<file path="config.mk">
export PLATFORM = ihp-sg13g2
export DESIGN_NAME = tap_regs_flat
export DESIGN_NICKNAME = d
export VERILOG_FILES = /design/src/rtl/tap_pkg.sv /design/src/rtl/tap_regs_if.sv /design/src/rtl/tap_shift_reg.sv /design/src/rtl/tap_regs.sv /design/src/flat_wrapper.sv
export SDC_FILE = /design/constraint.sdc
export NUM_CORES = 1
export LEC_CHECK = 0
export ABC_AREA = 0
export BUFFER_PORTS_ARGS = -buffer_cell sg13g2_buf_1
export CAP_MARGIN = 20
export CORE_MARGIN = 24
export CORE_UTILIZATION = 55
export CTS_CLUSTER_DIAMETER = 40
export CTS_CLUSTER_SIZE = 8
export DETAILED_ROUTE_END_ITERATION = 6
export PLACE_DENSITY = 0.8
export SKIP_CTS_REPAIR_TIMING = 1
export SYNTH_ARGS = -nofsm -noshare
export SYNTH_HDL_FRONTEND = slang
export SYNTH_SLANG_ARGS = --single-unit
</file>
<file path="constraint.sdc">
create_clock -name tclk -period 1 [get_ports tclk]
set_input_delay 0.15 -clock tclk [delete_from_list [all_inputs] [get_ports tclk]]
set_output_delay 0.15 -clock tclk [all_outputs]
set_load 0.01 [all_outputs]
</file>
<file path="src/rtl/tap_pkg.sv">
// Shared TAP data-register constants: opcodes, IR capture pattern, defaults
// and the instruction-to-data-register decode.
package tap_pkg;

    localparam int          IR_LEN_DEF = 4;
    localparam logic [31:0] IDCODE_DEF = 32'h1000_0A6F;

    localparam logic [3:0] OP_IDCODE  = 4'h1;
    localparam logic [3:0] OP_USER    = 4'h2;
    localparam logic [3:0] OP_BYPASS  = 4'hF;
    localparam logic [3:0] IR_CAPTURE = 4'b0001;

    typedef enum logic [2:0] {
        ACT_NONE,
        ACT_TLR,
        ACT_CAP_IR,
        ACT_CAP_DR,
        ACT_SH_IR,
        ACT_SH_DR,
        ACT_UPD_IR,
        ACT_UPD_DR
    } tap_act_e;

    typedef enum logic [1:0] {
        SEL_BYPASS,
        SEL_IDCODE,
        SEL_USER
    } dr_sel_e;

    // Any opcode that is not recognised falls through to BYPASS.
    function automatic dr_sel_e decode_ir(input logic [31:0] op, input logic user_en);
        if (op == 32'(OP_IDCODE)) return SEL_IDCODE;
        if (user_en && (op == 32'(OP_USER))) return SEL_USER;
        return SEL_BYPASS;
    endfunction

endpackage

</file>
<file path="src/rtl/tap_regs_if.sv">
// TAP serial port and controller state flags shared between the TAP
// controller (master) and the instruction/data register block (slave).
interface tap_regs_if;

    logic tdi;
    logic test_logic_reset;
    logic capture_ir;
    logic shift_ir;
    logic update_ir;
    logic capture_dr;
    logic shift_dr;
    logic update_dr;
    logic tdo;
    logic tdo_en;

    modport master (
        output tdi, test_logic_reset, capture_ir, shift_ir, update_ir,
               capture_dr, shift_dr, update_dr,
        input  tdo, tdo_en
    );

    modport slave (
        input  tdi, test_logic_reset, capture_ir, shift_ir, update_ir,
               capture_dr, shift_dr, update_dr,
        output tdo, tdo_en
    );

endinterface

</file>
<file path="src/rtl/tap_shift_reg.sv">
// Generic capture/shift/update register: serial shift stage (right shift,
// sin into MSB) plus a parallel update stage; init reloads both reset values.
module tap_shift_reg #(
    parameter int               WIDTH   = 8,
    parameter logic [WIDTH-1:0] RST_SR  = '0,
    parameter logic [WIDTH-1:0] RST_PAR = '0
) (
    input  logic             tclk,
    input  logic             trst,
    input  logic             init,
    input  logic             cap,
    input  logic             shift,
    input  logic             upd,
    input  logic             sin,
    input  logic [WIDTH-1:0] cap_val,
    output logic [WIDTH-1:0] sr,
    output logic [WIDTH-1:0] par
);

    logic [WIDTH-1:0] sr_d, sr_q;
    logic [WIDTH-1:0] par_d, par_q;

    always_comb begin
        sr_d  = sr_q;
        par_d = par_q;
        if (init) begin
            sr_d  = RST_SR;
            par_d = RST_PAR;
        end else if (cap) begin
            sr_d = cap_val;
        end else if (shift) begin
            sr_d           = sr_q >> 1;
            sr_d[WIDTH-1]  = sin;
        end else if (upd) begin
            par_d = sr_q;
        end
    end

    always_ff @(posedge tclk) begin
        if (trst) begin
            sr_q  <= RST_SR;
            par_q <= RST_PAR;
        end else begin
            sr_q  <= sr_d;
            par_q <= par_d;
        end
    end

    assign sr  = sr_q;
    assign par = par_q;

endmodule

</file>
<file path="src/rtl/tap_regs.sv">
// TAP instruction and data registers (IR, IDCODE, BYPASS, optional USER).
// Define TAP_USER_DR_EN to build the USER data register and its outputs.
module tap_regs
    import tap_pkg::*;
#(
    parameter int          IR_LEN     = IR_LEN_DEF,
    parameter logic [31:0] IDCODE_VAL = IDCODE_DEF,
    parameter int          USER_LEN   = 8
) (
    input  logic                tclk,
    input  logic                trst,
    tap_regs_if.slave           tap,
    input  logic [USER_LEN-1:0] user_in,
    output logic [IR_LEN-1:0]   ir,
    output logic [USER_LEN-1:0] user_out,
    output logic                user_upd
);

`ifdef TAP_USER_DR_EN
    localparam logic USER_EN = 1'b1;
`else
    localparam logic USER_EN = 1'b0;
`endif

    tap_act_e              act;
    dr_sel_e               sel;
    logic [IR_LEN-1:0]     ir_sr;
    logic [31:0]           idcode_sr;
    logic [31:0]           idcode_par_unused;
    logic [USER_LEN-1:0]   user_sr;
    logic                  bypass_d, bypass_q;
    logic                  dr_lsb;

    // Flags are nominally one-hot; resolve overlaps to a single action.
    always_comb begin
        act = ACT_NONE;
        if      (tap.test_logic_reset) act = ACT_TLR;
        else if (tap.capture_ir)       act = ACT_CAP_IR;
        else if (tap.capture_dr)       act = ACT_CAP_DR;
        else if (tap.shift_ir)         act = ACT_SH_IR;
        else if (tap.shift_dr)         act = ACT_SH_DR;
        else if (tap.update_ir)        act = ACT_UPD_IR;
        else if (tap.update_dr)        act = ACT_UPD_DR;
    end

    assign sel = decode_ir(32'(ir), USER_EN);

    tap_shift_reg #(
        .WIDTH   (IR_LEN),
        .RST_SR  (IR_LEN'(IR_CAPTURE)),
        .RST_PAR (IR_LEN'(OP_IDCODE))
    ) u_ir (
        .tclk    (tclk),
        .trst    (trst),
        .init    (act == ACT_TLR),
        .cap     (act == ACT_CAP_IR),
        .shift   (act == ACT_SH_IR),
        .upd     (act == ACT_UPD_IR),
        .sin     (tap.tdi),
        .cap_val (IR_LEN'(IR_CAPTURE)),
        .sr      (ir_sr),
        .par     (ir)
    );

    tap_shift_reg #(.WIDTH(32)) u_idcode (
        .tclk    (tclk),
        .trst    (trst),
        .init    (1'b0),
        .cap     ((act == ACT_CAP_DR) && (sel == SEL_IDCODE)),
        .shift   ((act == ACT_SH_DR) && (sel == SEL_IDCODE)),
        .upd     (1'b0),
        .sin     (tap.tdi),
        .cap_val (IDCODE_VAL),
        .sr      (idcode_sr),
        .par     (idcode_par_unused)
    );

    always_comb begin
        bypass_d = bypass_q;
        if ((act == ACT_CAP_DR) && (sel == SEL_BYPASS))
            bypass_d = 1'b0;
        else if ((act == ACT_SH_DR) && (sel == SEL_BYPASS))
            bypass_d = tap.tdi;
    end

    always_ff @(posedge tclk) begin
        if (trst) bypass_q <= 1'b0;
        else      bypass_q <= bypass_d;
    end

`ifdef TAP_USER_DR_EN
    logic user_upd_d, user_upd_q;

    tap_shift_reg #(.WIDTH(USER_LEN)) u_user (
        .tclk    (tclk),
        .trst    (trst),
        .init    (1'b0),
        .cap     ((act == ACT_CAP_DR) && (sel == SEL_USER)),
        .shift   ((act == ACT_SH_DR) && (sel == SEL_USER)),
        .upd     ((act == ACT_UPD_DR) && (sel == SEL_USER)),
        .sin     (tap.tdi),
        .cap_val (user_in),
        .sr      (user_sr),
        .par     (user_out)
    );

    always_comb user_upd_d = (act == ACT_UPD_DR) && (sel == SEL_USER);

    always_ff @(posedge tclk) begin
        if (trst) user_upd_q <= 1'b0;
        else      user_upd_q <= user_upd_d;
    end

    assign user_upd = user_upd_q;
`else
    logic unused_user_in;
    assign unused_user_in = ^user_in;
    assign user_sr        = '0;
    assign user_out       = '0;
    assign user_upd       = 1'b0;
`endif

    always_comb begin
        case (sel)
            SEL_IDCODE: dr_lsb = idcode_sr[0];
            SEL_USER:   dr_lsb = user_sr[0];
            default:    dr_lsb = bypass_q;
        endcase
    end

    // tdo only sees flop outputs; tdi reaches it one shift later at the earliest.
    assign tap.tdo_en = (tap.shift_ir | tap.shift_dr) & ~trst;
    assign tap.tdo    = tap.tdo_en & (tap.shift_ir ? ir_sr[0] : dr_lsb);

endmodule

</file>
<file path="src/flat_wrapper.sv">
// flat-port wrapper written by rule: the top's interface ports become plain ports
module tap_regs_flat import tap_pkg::*;
#(
    parameter int          IR_LEN     = IR_LEN_DEF,
    parameter logic [31:0] IDCODE_VAL = IDCODE_DEF,
    parameter int          USER_LEN   = 8
)
  (tclk, trst, user_in, ir, user_out, user_upd, tap_tdi, tap_test_logic_reset, tap_capture_ir, tap_shift_ir, tap_update_ir, tap_capture_dr, tap_shift_dr, tap_update_dr, tap_tdo, tap_tdo_en);
  tap_regs_if tap_i ();
  input  logic tclk;
  input  logic trst;
  input  logic [USER_LEN-1:0] user_in;
  output logic [IR_LEN-1:0] ir;
  output logic [USER_LEN-1:0] user_out;
  output logic user_upd;
  input wire logic [$bits(tap_i.tdi)-1:0] tap_tdi;
  input wire logic [$bits(tap_i.test_logic_reset)-1:0] tap_test_logic_reset;
  input wire logic [$bits(tap_i.capture_ir)-1:0] tap_capture_ir;
  input wire logic [$bits(tap_i.shift_ir)-1:0] tap_shift_ir;
  input wire logic [$bits(tap_i.update_ir)-1:0] tap_update_ir;
  input wire logic [$bits(tap_i.capture_dr)-1:0] tap_capture_dr;
  input wire logic [$bits(tap_i.shift_dr)-1:0] tap_shift_dr;
  input wire logic [$bits(tap_i.update_dr)-1:0] tap_update_dr;
  output wire logic [$bits(tap_i.tdo)-1:0] tap_tdo;
  output wire logic [$bits(tap_i.tdo_en)-1:0] tap_tdo_en;
  assign tap_i.tdi = tap_tdi;
  assign tap_i.test_logic_reset = tap_test_logic_reset;
  assign tap_i.capture_ir = tap_capture_ir;
  assign tap_i.shift_ir = tap_shift_ir;
  assign tap_i.update_ir = tap_update_ir;
  assign tap_i.capture_dr = tap_capture_dr;
  assign tap_i.shift_dr = tap_shift_dr;
  assign tap_i.update_dr = tap_update_dr;
  assign tap_tdo = tap_i.tdo;
  assign tap_tdo_en = tap_i.tdo_en;
  tap_regs #(.IR_LEN(IR_LEN), .IDCODE_VAL(IDCODE_VAL), .USER_LEN(USER_LEN)) u_core (.tclk(tclk), .trst(trst), .tap(tap_i), .user_in(user_in), .ir(ir), .user_out(user_out), .user_upd(user_upd));
endmodule
</file>
# Word level (Yosys, flattened, before mapping)

Index checks and enable logic that the tools add are counted.

Output and inout port bits: 15
Input port bits: 18
Register bits: 41
Word-level logic and storage cells: 45

Equal/unequal tests: 9
Muxes and demuxes: 14
Reduce and logical (&&, ||, !) cells: 11
Bitwise operators: 6

Operators by type and width:

| operator                                             | number |
|---|---|
| 2-to-1 mux 29 bit                                    | 2 |
| 2-to-1 mux 3 bit                                     | 7 |
| equality test 3 bit (second input constant)          | 3 |
| equality test 3 x 2 -> 1 bit (second input constant) | 2 |
| OR reduction 2 bit                                   | 3 |
| equality test 4 x 1 -> 1 bit (second input constant) | 1 |
| logical AND 1 bit                                    | 4 |
| 2-to-1 mux 2 bit                                     | 2 |
| equality test 3 x 1 -> 1 bit (second input constant) | 1 |
| inverter 1 bit                                       | 3 |
| AND reduction 3 bit                                  | 1 |
| OR reduction 3 bit                                   | 1 |
| AND 1 bit                                            | 2 |
| equality test 2 x 1 -> 1 bit (second input constant) | 1 |
| equality test 2 bit (second input constant)          | 1 |
| zero test 2 bit                                      | 1 |
| 2-to-1 mux 1 bit                                     | 2 |
| one-hot mux 1 bit (2 select lines)                   | 1 |
| nonzero test 2 bit                                   | 1 |
| OR 1 bit                                             | 1 |

# Logic depth before layout (Yosys ltp)

Gate-level depths: netlist of the first run.

Depth after elaboration: 11
Gate-level depth with buffers: 6
Gate-level depth less buffers: 4

# Hierarchy

A second synthesis of the first run with hierarchy kept.

Cells, all modules: 409
Area total of the unflattened synthesis: 6733.2 µm²

By module, submodules not included:

| module                           | cells each | instances | area an instance (µm²) |
|---|---|---|---|
| tap_shift_reg at u_core.u_idcode | 328        | 1         | 5592.0 |
| tap_shift_reg at u_core.u_ir     | 44         | 1         | 763.9 |
| tap_regs                         | 37         | 1         | 377.4 |

# Worst setup path before layout of the first run

OpenSTA, ideal clock, no wires.

Path type: flip-flop to flip-flop
From: register u_core.u_ir.par_q[0] (netlist: u_core.u_ir.par[0])
To: register u_core.u_idcode.sr_q[0] (netlist: u_core.u_idcode.sr[0])
Library setup time: 0.138 ns
Stages on the path, launching flop included: 6
Buffers on the path: 1
Arrival time: 0.769 ns
Data required time: 0.862 ns
Slack: 0.093 ns
Cells stage by stage: dfrbpq_1 nor2b_2 nand2_2 or2_1 buf_4 a221oi_1

Cells in the longest elaborated chain, start to end: 6
Elaborated cells on any way between the ends: 8
Those cells by class: eq/ne: 2; mux: 3; reduce/logical: 3

Ends and longest elaborated chain:

| element                                                 | line                           | source |
|---|---|---|
| from (decl)                                             | tap_shift_reg.sv:21            | `logic [WIDTH-1:0] par_d, par_q;` |
| from (signal assigned)                                  | tap_shift_reg.sv:45            | `par_q <= par_d;` |
| equality test 4 x 1 -> 1 bit (*)                        | tap_pkg.sv:32                  | `if (op == 32'(OP_IDCODE)) return SEL_IDCODE;` |
| 2-to-1 mux 1 bit (*)                                    | tap_pkg.sv:32                  |  |
| 2-to-1 mux 2 bit (*)                                    | tap_pkg.sv:33                  | `if (user_en && (op == 32'(OP_USER))) return SEL_USER;` |
| equality test 2 x 1 -> 1 bit (*)                        | tap_regs.sv:69, tap_regs.sv:70 |  |
| logical AND 1 bit (on tied branches)                    | tap_regs.sv:69, tap_regs.sv:70 |  |
| 2-to-1 mux 29 bit or nonzero test 2 bit (tied branches) | n/a                            |  |
| to (signal assigned)                                    | tap_shift_reg.sv:44            | `sr_q <= sr_d;` |
| to (decl)                                               | tap_shift_reg.sv:20            | `logic [WIDTH-1:0] sr_d, sr_q;` |

Mark *: on every way between the ends. The rest lies on a longest branch, timed or not.
A chain may end at the register's enable or synchronous reset.

# Worst setup path in the final report of the first run

From: register u_core.u_ir.par_q[2] (netlist: u_core.u_ir.par[2])
To: output port tap_tdo

Cells in the longest elaborated chain, start to end: 7
Elaborated cells on any way between the ends: 8
Those cells by class: eq/ne: 3; mux: 4; bitwise: 1

Ends and longest elaborated chain:

| element                                                             | line               | source |
|---|---|---|
| equality test 4 x 1 -> 1 bit (*)                                    | tap_pkg.sv:32      |  |
| 2-to-1 mux 1 bit (*)                                                | tap_pkg.sv:32      |  |
| 2-to-1 mux 2 bit (*)                                                | tap_pkg.sv:33      |  |
| equality test 2 bit or equality test 2 x 1 -> 1 bit (tied branches) | tap_regs.sv:124    | `case (sel)` |
| one-hot mux 1 bit (2 select lines) (*)                              | tap_regs.sv:124    |  |
| 2-to-1 mux 1 bit (*)                                                | tap_regs.sv:133    | `assign tap.tdo = tap.tdo_en & (tap.shift_ir ? ir_sr[0] : dr_lsb);` |
| AND 1 bit (*)                                                       | tap_regs.sv:133    |  |
| to (decl)                                                           | flat_wrapper.sv:24 | `output wire logic [$bits(tap_i.tdo)-1:0] tap_tdo;` |

Marked as above.

==> results of run 1 <==
## synth_stat cells
cell type / n
a21oi_1: 25
nor3_1: 1
tielo: 1
nand2_2: 1
dfrbpq_1: 41
o21ai_1: 28
buf_2: 5
inv_1: 17
buf_1: 13
buf_8: 3
nand4_1: 1
nor3_2: 1
tiehi: 1
nand2_1: 24
nor2_1: 7
and2_1: 8
or2_1: 1
a221oi_1: 9
nand3_1: 2
mux2_1: 7
buf_4: 2
and4_1: 1
nor2b_2: 2
## metal layers
| layer | part of all wire [%] | track usage, % | up-vias |
|---|---|---|---|
| Metal1 | - | - | 832 |
| Metal2 | 58 | 13.3 | 673 |
| Metal3 | 38 | 7.12 | 38 |
| Metal4 | 3.7 | 0.0864 | 0 |
| Metal5 | 0 | 0 | - |
## worst register-to-register path, stage by stage, from the launching register on
cell and delay, ns:
dfrbpq_1 0.19, nor2_2 0.08, buf_1 0.08, and4_2 0.24
buf_8 0.11, buf_16 0.07, nand2_2 0.05, a21oi_2 0.08
## per-stage QoR
step / hold slack, ns / TNS, ns
2_1_floorplan: 0.260 / 0
5_1_grt: 0.133 / -1.49
6_report: 0.138 / -0.177
3_3_place_gp: 0.286 / -0.145
4_1_cts: 0.137 / -0.331
3_5_place_dp: 0.292 / -0.563
## worst paths after layout
path	from	endpoint	slack (ns)	depth (start not counted)
worst max-delay path	u_core.u_ir.par[2]$_SDFFE_PP0P_	tap_tdo	-0.11	6
worst min register to register	u_core.u_idcode.sr[16]$_SDFFE_PP0P_	u_core.u_idcode.sr[15]$_SDFFE_PP0P_	0.31	2
worst min-delay path	tap_tdi	u_core.bypass_q$_SDFFE_PP0P_	0.14	3
worst max register to register	u_core.u_ir.par[2]$_SDFFE_PP0P_	u_core.u_idcode.sr[10]$_SDFFE_PP0P_	-0.02	7
## cells by family after synthesis
group / after synthesis
AO/OA/AOI/OAI: 62
buffers and inverters: 40
flip-flops: 41
multiplexers: 7
other: 2
AND/OR/NAND/NOR: 49
## flip-flops by register name (all words and copies together), names as in the netlist
signal	count
u_core.u_idcode.sr	32
u_core.u_ir.par	4
u_core.u_ir.sr	4
u_core.bypass_q	1
## where the power goes
part | internal [W] | total [W] | switching, W
logic | 0.0000547 | 0.000148 | 0.0000936
clock network | 0.000351 | 0.000724 | 0.000373
registers | 0.00223 | 0.00224 | 0.00000688
total | 0.00264 | 0.00311 | 0.000474
## cell type report
cell class                 count  area, um^2  area share (%)
sequential                    41        2010            45.6
multi-input combinational    118        1230            27.8
timing repair buffer          51         552            12.5
tie                           50         363            8.22
clock buffer                   9         131            2.96
inverter                      17        92.5            2.10
clock inverter                 7        38.1           0.863
==> flow_summary.toml, run 1 <==
[run_status]
status = "complete, but fails checks"
violations = "setup timing"

[clock_network]
cts_buffers = 9
tritoncts = "done"
clk_latency_ns = 0.22
clockBufferDepth = 2
cts.sinks = 41
root_buffer = "buf_4"
clkTransAtPathRegs_ns = 0.04
h-tree-depth = 3

[cells_and_area]
final_area_mm2 = 0.00441
mostFrequentLayoutCell = "tiehi"
final_nets = 306
fin_util_pct = 73.3
n_fill_cell = 263
diodes = 0
instances_no_fill = 293
drive_above_1_share_pct = 16.4
area_delta_synth_final_pct = 25.9
final_cell_mix = "tiehi (41), dfrbpq_1 (40), buf_1 (34), o21ai_1 (28), inv_1 (24)"

[power]
vdd_drop_max_uv = 9430
leakage_nw = 128
power.density_mw_per_mm2 = 705
power_w = 0.00311

[synth]
synth_cell_types = 23
synth-seq-area-share_pct = 57.3
yosys_warnings = 1
synth-simple-area-share_pct = 11.7
synth_comb_area_leader = "compound AO/OA/AOI/OAI gates"
synth-xor-area-share_pct = 0
yosysTopAreaCellShare_pct = 57.3
ys_ff_latch = 41
synth_area_mm2 = 0.00351
avgSynthCellArea_um2 = 17.4
synthMuxAreaShare_pct = 3.62
ys_top_cells_by_area = "dfrbpq_1 (57%), o21ai_1 (7.2%), a21oi_1 (6.5%), nand2_1 (5.0%), a221oi_1 (3.7%)"
yosysTopAreaCell = "dfrbpq_1"
synthCells = 201
synth-compound-area-share_pct = 17.4

[sta]
worst_slack_ns = -0.109
finalMaxSlewViolations = 0
fmax_ghz = 0.901
period_needed_ns = 1.11
finalHoldViolCount = 0
fin_crit_sh_pct = 111
worst_pin_slew_ns = 0.236
finalSetupViolations = 8
rsz0062_at_grt = "true"
fin_worst_skew_ns = 0.00435
drv_fanout = 0
relSlewSlack_pct = 90.6

[job]
maxCapViolCount = 0

[placed_design]
post-dp-hpwl_mm = 4.25
place.gp.congestion = 0.461
dp_cells = 274
place_ws_ns = -0.0587
port-buffer-count = 14
placed_cell_area_mm2 = 0.00404

[global_routing]
grt_max_degree = 9
gr-total-overflow = 0
grt_antenna_before_repair = 0
grt_pass1_vias = 1533
track_usage_pct = 4.93
grt_pass1_wl_mm = 8.86

[critical_path]
cp_top_family = "flip-flops"
path_max_fanout = 3
cp.arrival_ns = 0.96
worstSetupPathType = "register to output pin"
startpoint_type = "register"
crit_top_cell = "buf_2"
cp_num_buf_inv = 2
crit_chain = "nor2_2, buf_2, nand2_2, mux2_1, a21oi_2, buf_2"
crit_path_max_incr_delay_ns = 0.19
crit_path_top_delay_cell = "dfrbpq_1"
crit_required_ns = 0.85
worst_setup_path_end_kind = "output pin"

[routing]
drt_iter0_drc = 105
totalWireLength_mm = 5.78
ant_nets = 0
wl_metal4_um = 215
drt-metal2-wl_mm = 3.37
vias = 1543
wire_per_inst_um = 19.7
dr.pass1.iters = 4
drc = 0
vias_per_cell = 5.27
dr_wl_metal3_mm = 2.20

[hold_path]
hp-class = "input pin to register"

[floorplan]
die_h_um = 128
tap_cells = 0
rows = 20
die_w_um = 128
die_area_mm2 = 0.0163
core_mm2 = 0.00602
ios = 33
initial_core_util_pct = 58.2
Note: power is estimated with default switching activity, not from simulation.
==> run 2: changes to the inputs <==
==> constraint.sdc (replaced) <==
create_clock -name tclk -period 1 [get_ports tclk]
set_input_delay 0.2 -clock tclk [delete_from_list [all_inputs] [get_ports tclk]]
set_output_delay 0.2 -clock tclk [all_outputs]
set_load 0.01 [all_outputs]
==> run 2 against run 1 <==
  * The flow still finishes with violations (setup timing)
  * Die area stayed put
  * Cell count is 1.7% higher
  * Clock skew is 0.00099 ns higher
  * Worst hold slack better by 0.046 ns
  * Count of clock-buffer cells in the layout stayed put
  * Core utilization is 0.15 points higher
  * Global-route usage is 0.18 points higher
  * Sequential power hardly changed
  * Critical path depth is 1 lower
  * Via count is 1.5% lower
==> flow_summary.toml, run 2 (synthesis results as in run 1) <==
[run_status]
violations = "setup timing"
status = "complete, but fails checks"

[routing]
dr.pass1.iters = 4
ant_nets = 0
wl_metal4_um = 106
totalWireLength_mm = 5.90
drc = 0
wire_per_inst_um = 19.8
vias_per_cell = 5.10
vias = 1520
drt_iter0_drc = 74
drt-metal2-wl_mm = 3.60
dr_wl_metal3_mm = 2.19

[floorplan]
rows = 20
die_h_um = 128
core_mm2 = 0.00602
tap_cells = 0
die_w_um = 128
die_area_mm2 = 0.0163
initial_core_util_pct = 58.2
ios = 33

[critical_path]
startpoint_type = "register"
path_max_fanout = 3
crit_path_start = "u_core.u_ir.par[0]$_SDFFE_PP1P_"
cp-endpoint = "tap_tdo"
worst-r2r-cell-count = 7
crit_path_max_incr_delay_ns = 0.19
worst_r2r_endpoint = "u_core.u_idcode.sr[8]$_SDFFE_PP0P_"
cp.arrival_ns = 0.93
crit_required_ns = 0.80
crit_path_top_delay_cell = "dfrbpq_2"
worst_setup_path_end_kind = "output pin"
rr_startpoint = "u_core.u_ir.par[0]$_SDFFE_PP1P_"
crit_chain = "nor2b_2, nand2_2, mux2_1, a21oi_2, buf_2"
worstSetupPathType = "register to output pin"
regToRegSetupSlack_ns = 0.01

[clock_network]
cts_buffers = 9
root_buffer = "buf_4"
tritoncts = "done"
clockBufferDepth = 2
cts.sinks = 41
h-tree-depth = 3
clkTransAtPathRegs_ns = 0.05
clk_latency_ns = 0.23

[cells_and_area]
fin_util_pct = 73.4
n_fill_cell = 285
multi_input_area_mm2 = 0.00117
area_delta_synth_final_pct = 26.1
final_cell_mix = "tiehi (41), dfrbpq_1 (40), buf_1 (37), o21ai_1 (28)"
diodes = 0
final_nets = 311
largest_reg_flops = 32
final-seq-area_mm2 = 0.00201
drive_above_1_share_pct = 12.4
mostFrequentLayoutCell = "tiehi"

[sta]
worst_slack_ns = -0.133
finalHoldViolCount = 0
rsz0062_at_grt = "true"
period_needed_ns = 1.13
fmax_ghz = 0.883
finalMaxSlewViolations = 0
fin_hold_ws_ns = 0.184
finalSetupViolations = 1
relSlewSlack_pct = 89.7
drv_fanout = 0
worst_pin_slew_ns = 0.258
fin_crit_sh_pct = 113
fin_worst_skew_ns = 0.00534

[global_routing]
grt_pass1_wl_mm = 9.17
grt_pass1_vias = 1558
track_usage_pct = 5.11
gr-total-overflow = 0
grt_antenna_before_repair = 0
grt_max_degree = 9

[hold_path]
hp-class = "input pin to register"

[placed_design]
post-dp-hpwl_mm = 4.46
port-buffer-count = 14
place.gp.congestion = 0.461

[job]
maxCapViolCount = 0

[power]
vdd_drop_max_uv = 4800
power.density_mw_per_mm2 = 707
leakage_nw = 122
-- run 2: layer usage --
metal	track usage (%)	part of all wire, %
Metal2	14.5	61
Metal3	6.88	37
Metal4	0	1.8
Metal5	0	0
-- run 2: power by group --
part / total (W) / internal (W) / switching, W
clock network: 0.000736 / 0.000351 / 0.000385
registers: 0.00224 / 0.00223 / 0.00000578
logic: 0.000154 / 0.0000595 / 0.0000945
-- run 2: how the worst min path moves through the flow --
stage	cells past startpoint	slack [ns]	start	end
after CTS	3	0.18	tap_tdi	u_core.u_idcode.sr[31]$_SDFFE_PP0P_
after detailed placement	2	0.29	u_core.u_idcode.sr[28]$_SDFFE_PP0P_	u_core.u_idcode.sr[27]$_SDFFE_PP0P_
final	3	0.18	tap_tdi	u_core.u_idcode.sr[31]$_SDFFE_PP0P_
after global placement	2	0.28	u_core.u_idcode.sr[13]$_SDFFE_PP0P_	u_core.u_idcode.sr[12]$_SDFFE_PP0P_
after global routing	3	0.18	tap_tdi	u_core.u_idcode.sr[31]$_SDFFE_PP0P_
after floorplan	2	0.28	u_core.u_idcode.sr[11]$_SDFFE_PP0P_	u_core.u_idcode.sr[10]$_SDFFE_PP0P_
-- run 2: area by class of cell --
type                       count  share of cell area, %
clock inverter                 7                  0.862
multi-input combinational    118                   26.5
inverter                      17                   2.09
tie                           50                   8.21
clock buffer                   9                   2.95
sequential                    41                   45.5
timing repair buffer          56                   14.0
-- run 2: metrics by stage --
step	instance area (um^2)	worst slack, ns	power, W	cells	setup TNS (ns)
floorplan	3850	0.0926	0.00235	249	0
detailed placement	4170	-0.0815	0.00241	277	-1.76
global route	4420	-0.204	0.00322	298	-0.960
global placement	4170	-0.0409	0.00240	277	-0.506
finish	4420	-0.133	0.00313	298	-0.133
CTS	4340	-0.197	0.00313	293	-0.197
-- run 2: worst max-delay path, delay by kind of cell, from the launching register on --
kind                   cells  cell delay [ns]
AO/OA/AOI/OAI              1             0.07
buffers and inverters      1             0.10
flip-flops                 1             0.19
multiplexers               1             0.15
AND/OR/NAND/NOR            2             0.18
==> run 3: changes to the inputs <==
SETUP_SLACK_MARGIN = 0.2   (was unset)
SKIP_CTS_REPAIR_TIMING = unset   (was 1)
==> run 3 against run 2 <==
  * The run still ends with setup timing unresolved
  * Via count rose by 4.9%
  * Design area rose by 11%
  * Power rose by 0.83%
  * Die area did not move
  * Clock skew barely moved
  * Non-clock buffer count rose by 10
  * Sequential power barely moved
  * Clock power fell by 0.5%
  * Combinational power rose by 18%
  * Global-route usage rose by 0.35 points
  * Cell count rose by 3.4%
  * Critical path type unchanged
  * Highest routed layer unchanged
==> flow_summary.toml, run 3 (synthesis results as in run 1) <==
[sta]
worst_slack_ns = -0.154
drv_fanout = 0
relSlewSlack_pct = 91.0
finalSetupViolations = 33
fin_hold_ws_ns = 0.183
worst_pin_slew_ns = 0.226
rsz0062_at_grt = "true"
finalMaxSlewViolations = 0
fin_crit_sh_pct = 115
finalHoldViolCount = 0
fin_worst_skew_ns = 0.00518
fmax_ghz = 0.867
period_needed_ns = 1.15

[placed_design]
port-buffer-count = 14
dp_cells = 280
post-dp-hpwl_mm = 4.40
place_ws_ns = -0.0963
placed_cell_area_mm2 = 0.00419
place.gp.congestion = 0.454

[routing]
vias_per_cell = 5.18
ant_nets = 0
dr.pass1.iters = 4
drc = 0
drt_iter0_drc = 82
wire_per_inst_um = 21.3
totalWireLength_mm = 6.56
vias = 1594
dr_wl_metal3_mm = 2.37
drt-metal2-wl_mm = 3.96
wl_metal4_um = 218

[power]
vdd_drop_max_uv = 5520
power.density_mw_per_mm2 = 641
leakage_nw = 112

[cells_and_area]
diodes = 0
final_area_mm2 = 0.00492
mostFrequentLayoutCell = "tiehi"
drive_above_1_share_pct = 31.8
instances_no_fill = 308
final_cell_mix = "tiehi (41), dfrbpq_1 (37), buf_1 (34), o21ai_1 (28)"
largest_reg_flops = 32
final_nets = 321
area_delta_synth_final_pct = 40.3

[critical_path]
crit_chain = "nor2b_2, nand2_2, mux2_1, a21oi_2, buf_2"
crit_path_max_incr_delay_ns = 0.20
startpoint_type = "register"
worst_setup_path_end_kind = "output pin"
worstSetupPathType = "register to output pin"
path_max_fanout = 2
crit_path_top_delay_cell = "dfrbpq_2"
crit_required_ns = 0.80
cp.arrival_ns = 0.95
worst-r2r-cell-count = 7

[floorplan]
die_area_mm2 = 0.0163
die_w_um = 128
initial_core_util_pct = 58.2
rows = 20
ios = 33
tap_cells = 0
core_mm2 = 0.00602
die_h_um = 128

[run_status]
violations = "setup timing"
status = "complete, but fails checks"

[global_routing]
grt_pass1_wl_mm = 9.89
gr-total-overflow = 0
grt_pass1_vias = 1646
grt_antenna_before_repair = 0
track_usage_pct = 5.46
grt_max_degree = 9

[job]
maxCapViolCount = 0

[clock_network]
clk_latency_ns = 0.22
clockBufferDepth = 2
cts_buffers = 9
cts.sinks = 41
clkTransAtPathRegs_ns = 0.05
hold_buffers = 0
h-tree-depth = 3
tritoncts = "done"
root_buffer = "buf_4"

[hold_path]
hp-class = "input pin to register"
worst_hold_path.num_cells = 3
[run 3: cell types whose count changed in the layout (fill, tap and decap cells not counted), sizes merged]
| cell | before | now |
|---|---|---|
| buf | 65 | 75 |
[run 3: final cells by class]
class,count,area (um^2)
clock buffers,9,131
clock inverters,7,38.1
fillers,214,1110
inverters,17,92.5
multi-input cells,118,1370
flip-flops and latches,41,2020
tie cells,50,363
repair buffers,66,911
[run 3: path summary, 6_finish.rpt]
path	start	endpoint	slack, ns
worst min-delay path	tap_tdi	u_core.u_idcode.sr[31]$_SDFFE_PP0P_	0.18
worst max-delay path	u_core.u_ir.par[0]$_SDFFE_PP1P_	tap_tdo	-0.15
worst max register to register	u_core.u_ir.par[0]$_SDFFE_PP1P_	u_core.u_idcode.sr[8]$_SDFFE_PP0P_	-0.10
worst min register to register	u_core.u_idcode.sr[14]$_SDFFE_PP0P_	u_core.u_idcode.sr[13]$_SDFFE_PP0P_	0.30
[run 3: stage by stage]
step,power [W],setup TNS [ns],util (%)
3_5_place_dp,0.00240,-1.58,69.6
5_1_grt,0.00327,-3.47,81.6
4_1_cts,0.00314,-0.304,77.4
2_1_floorplan,0.00236,0,-
6_report,0.00315,-2.28,81.6
3_3_place_gp,0.00240,-1.21,69.6
[run 3: worst max-delay path: cells and delay by family, from the launching register on]
family	cells	cell delay (ns)
AND/OR/NAND/NOR	2	0.21
flip-flops	1	0.20
multiplexers	1	0.14
buffers and inverters	1	0.11
AO/OA/AOI/OAI	1	0.08
[run 3: per-layer routing]
metal / vias to the layer above / part of all wire, % / global-route usage [%]
Metal1: 866 / - / -
Metal2: 704 / 60 / 15.1
Metal3: 24 / 36 / 7.50
Metal4: 0 / 3.3 / 0.173
Metal5: - / 0 / 0
[run 3: power by group]
part	internal (W)	total (W)	switching, W
sequential	0.00223	0.00224	0.00000792
clock	0.000352	0.000732	0.000380
combinational	0.0000777	0.000182	0.000104
total	0.00266	0.00315	0.000492
[run 3: what timing repair did]
action	4_1_cts	5_1_grt
cloned	0	0
setup endpoints to repair	38	41
setup buffers	6	6
pin swaps	5	4
resized for setup	45	21
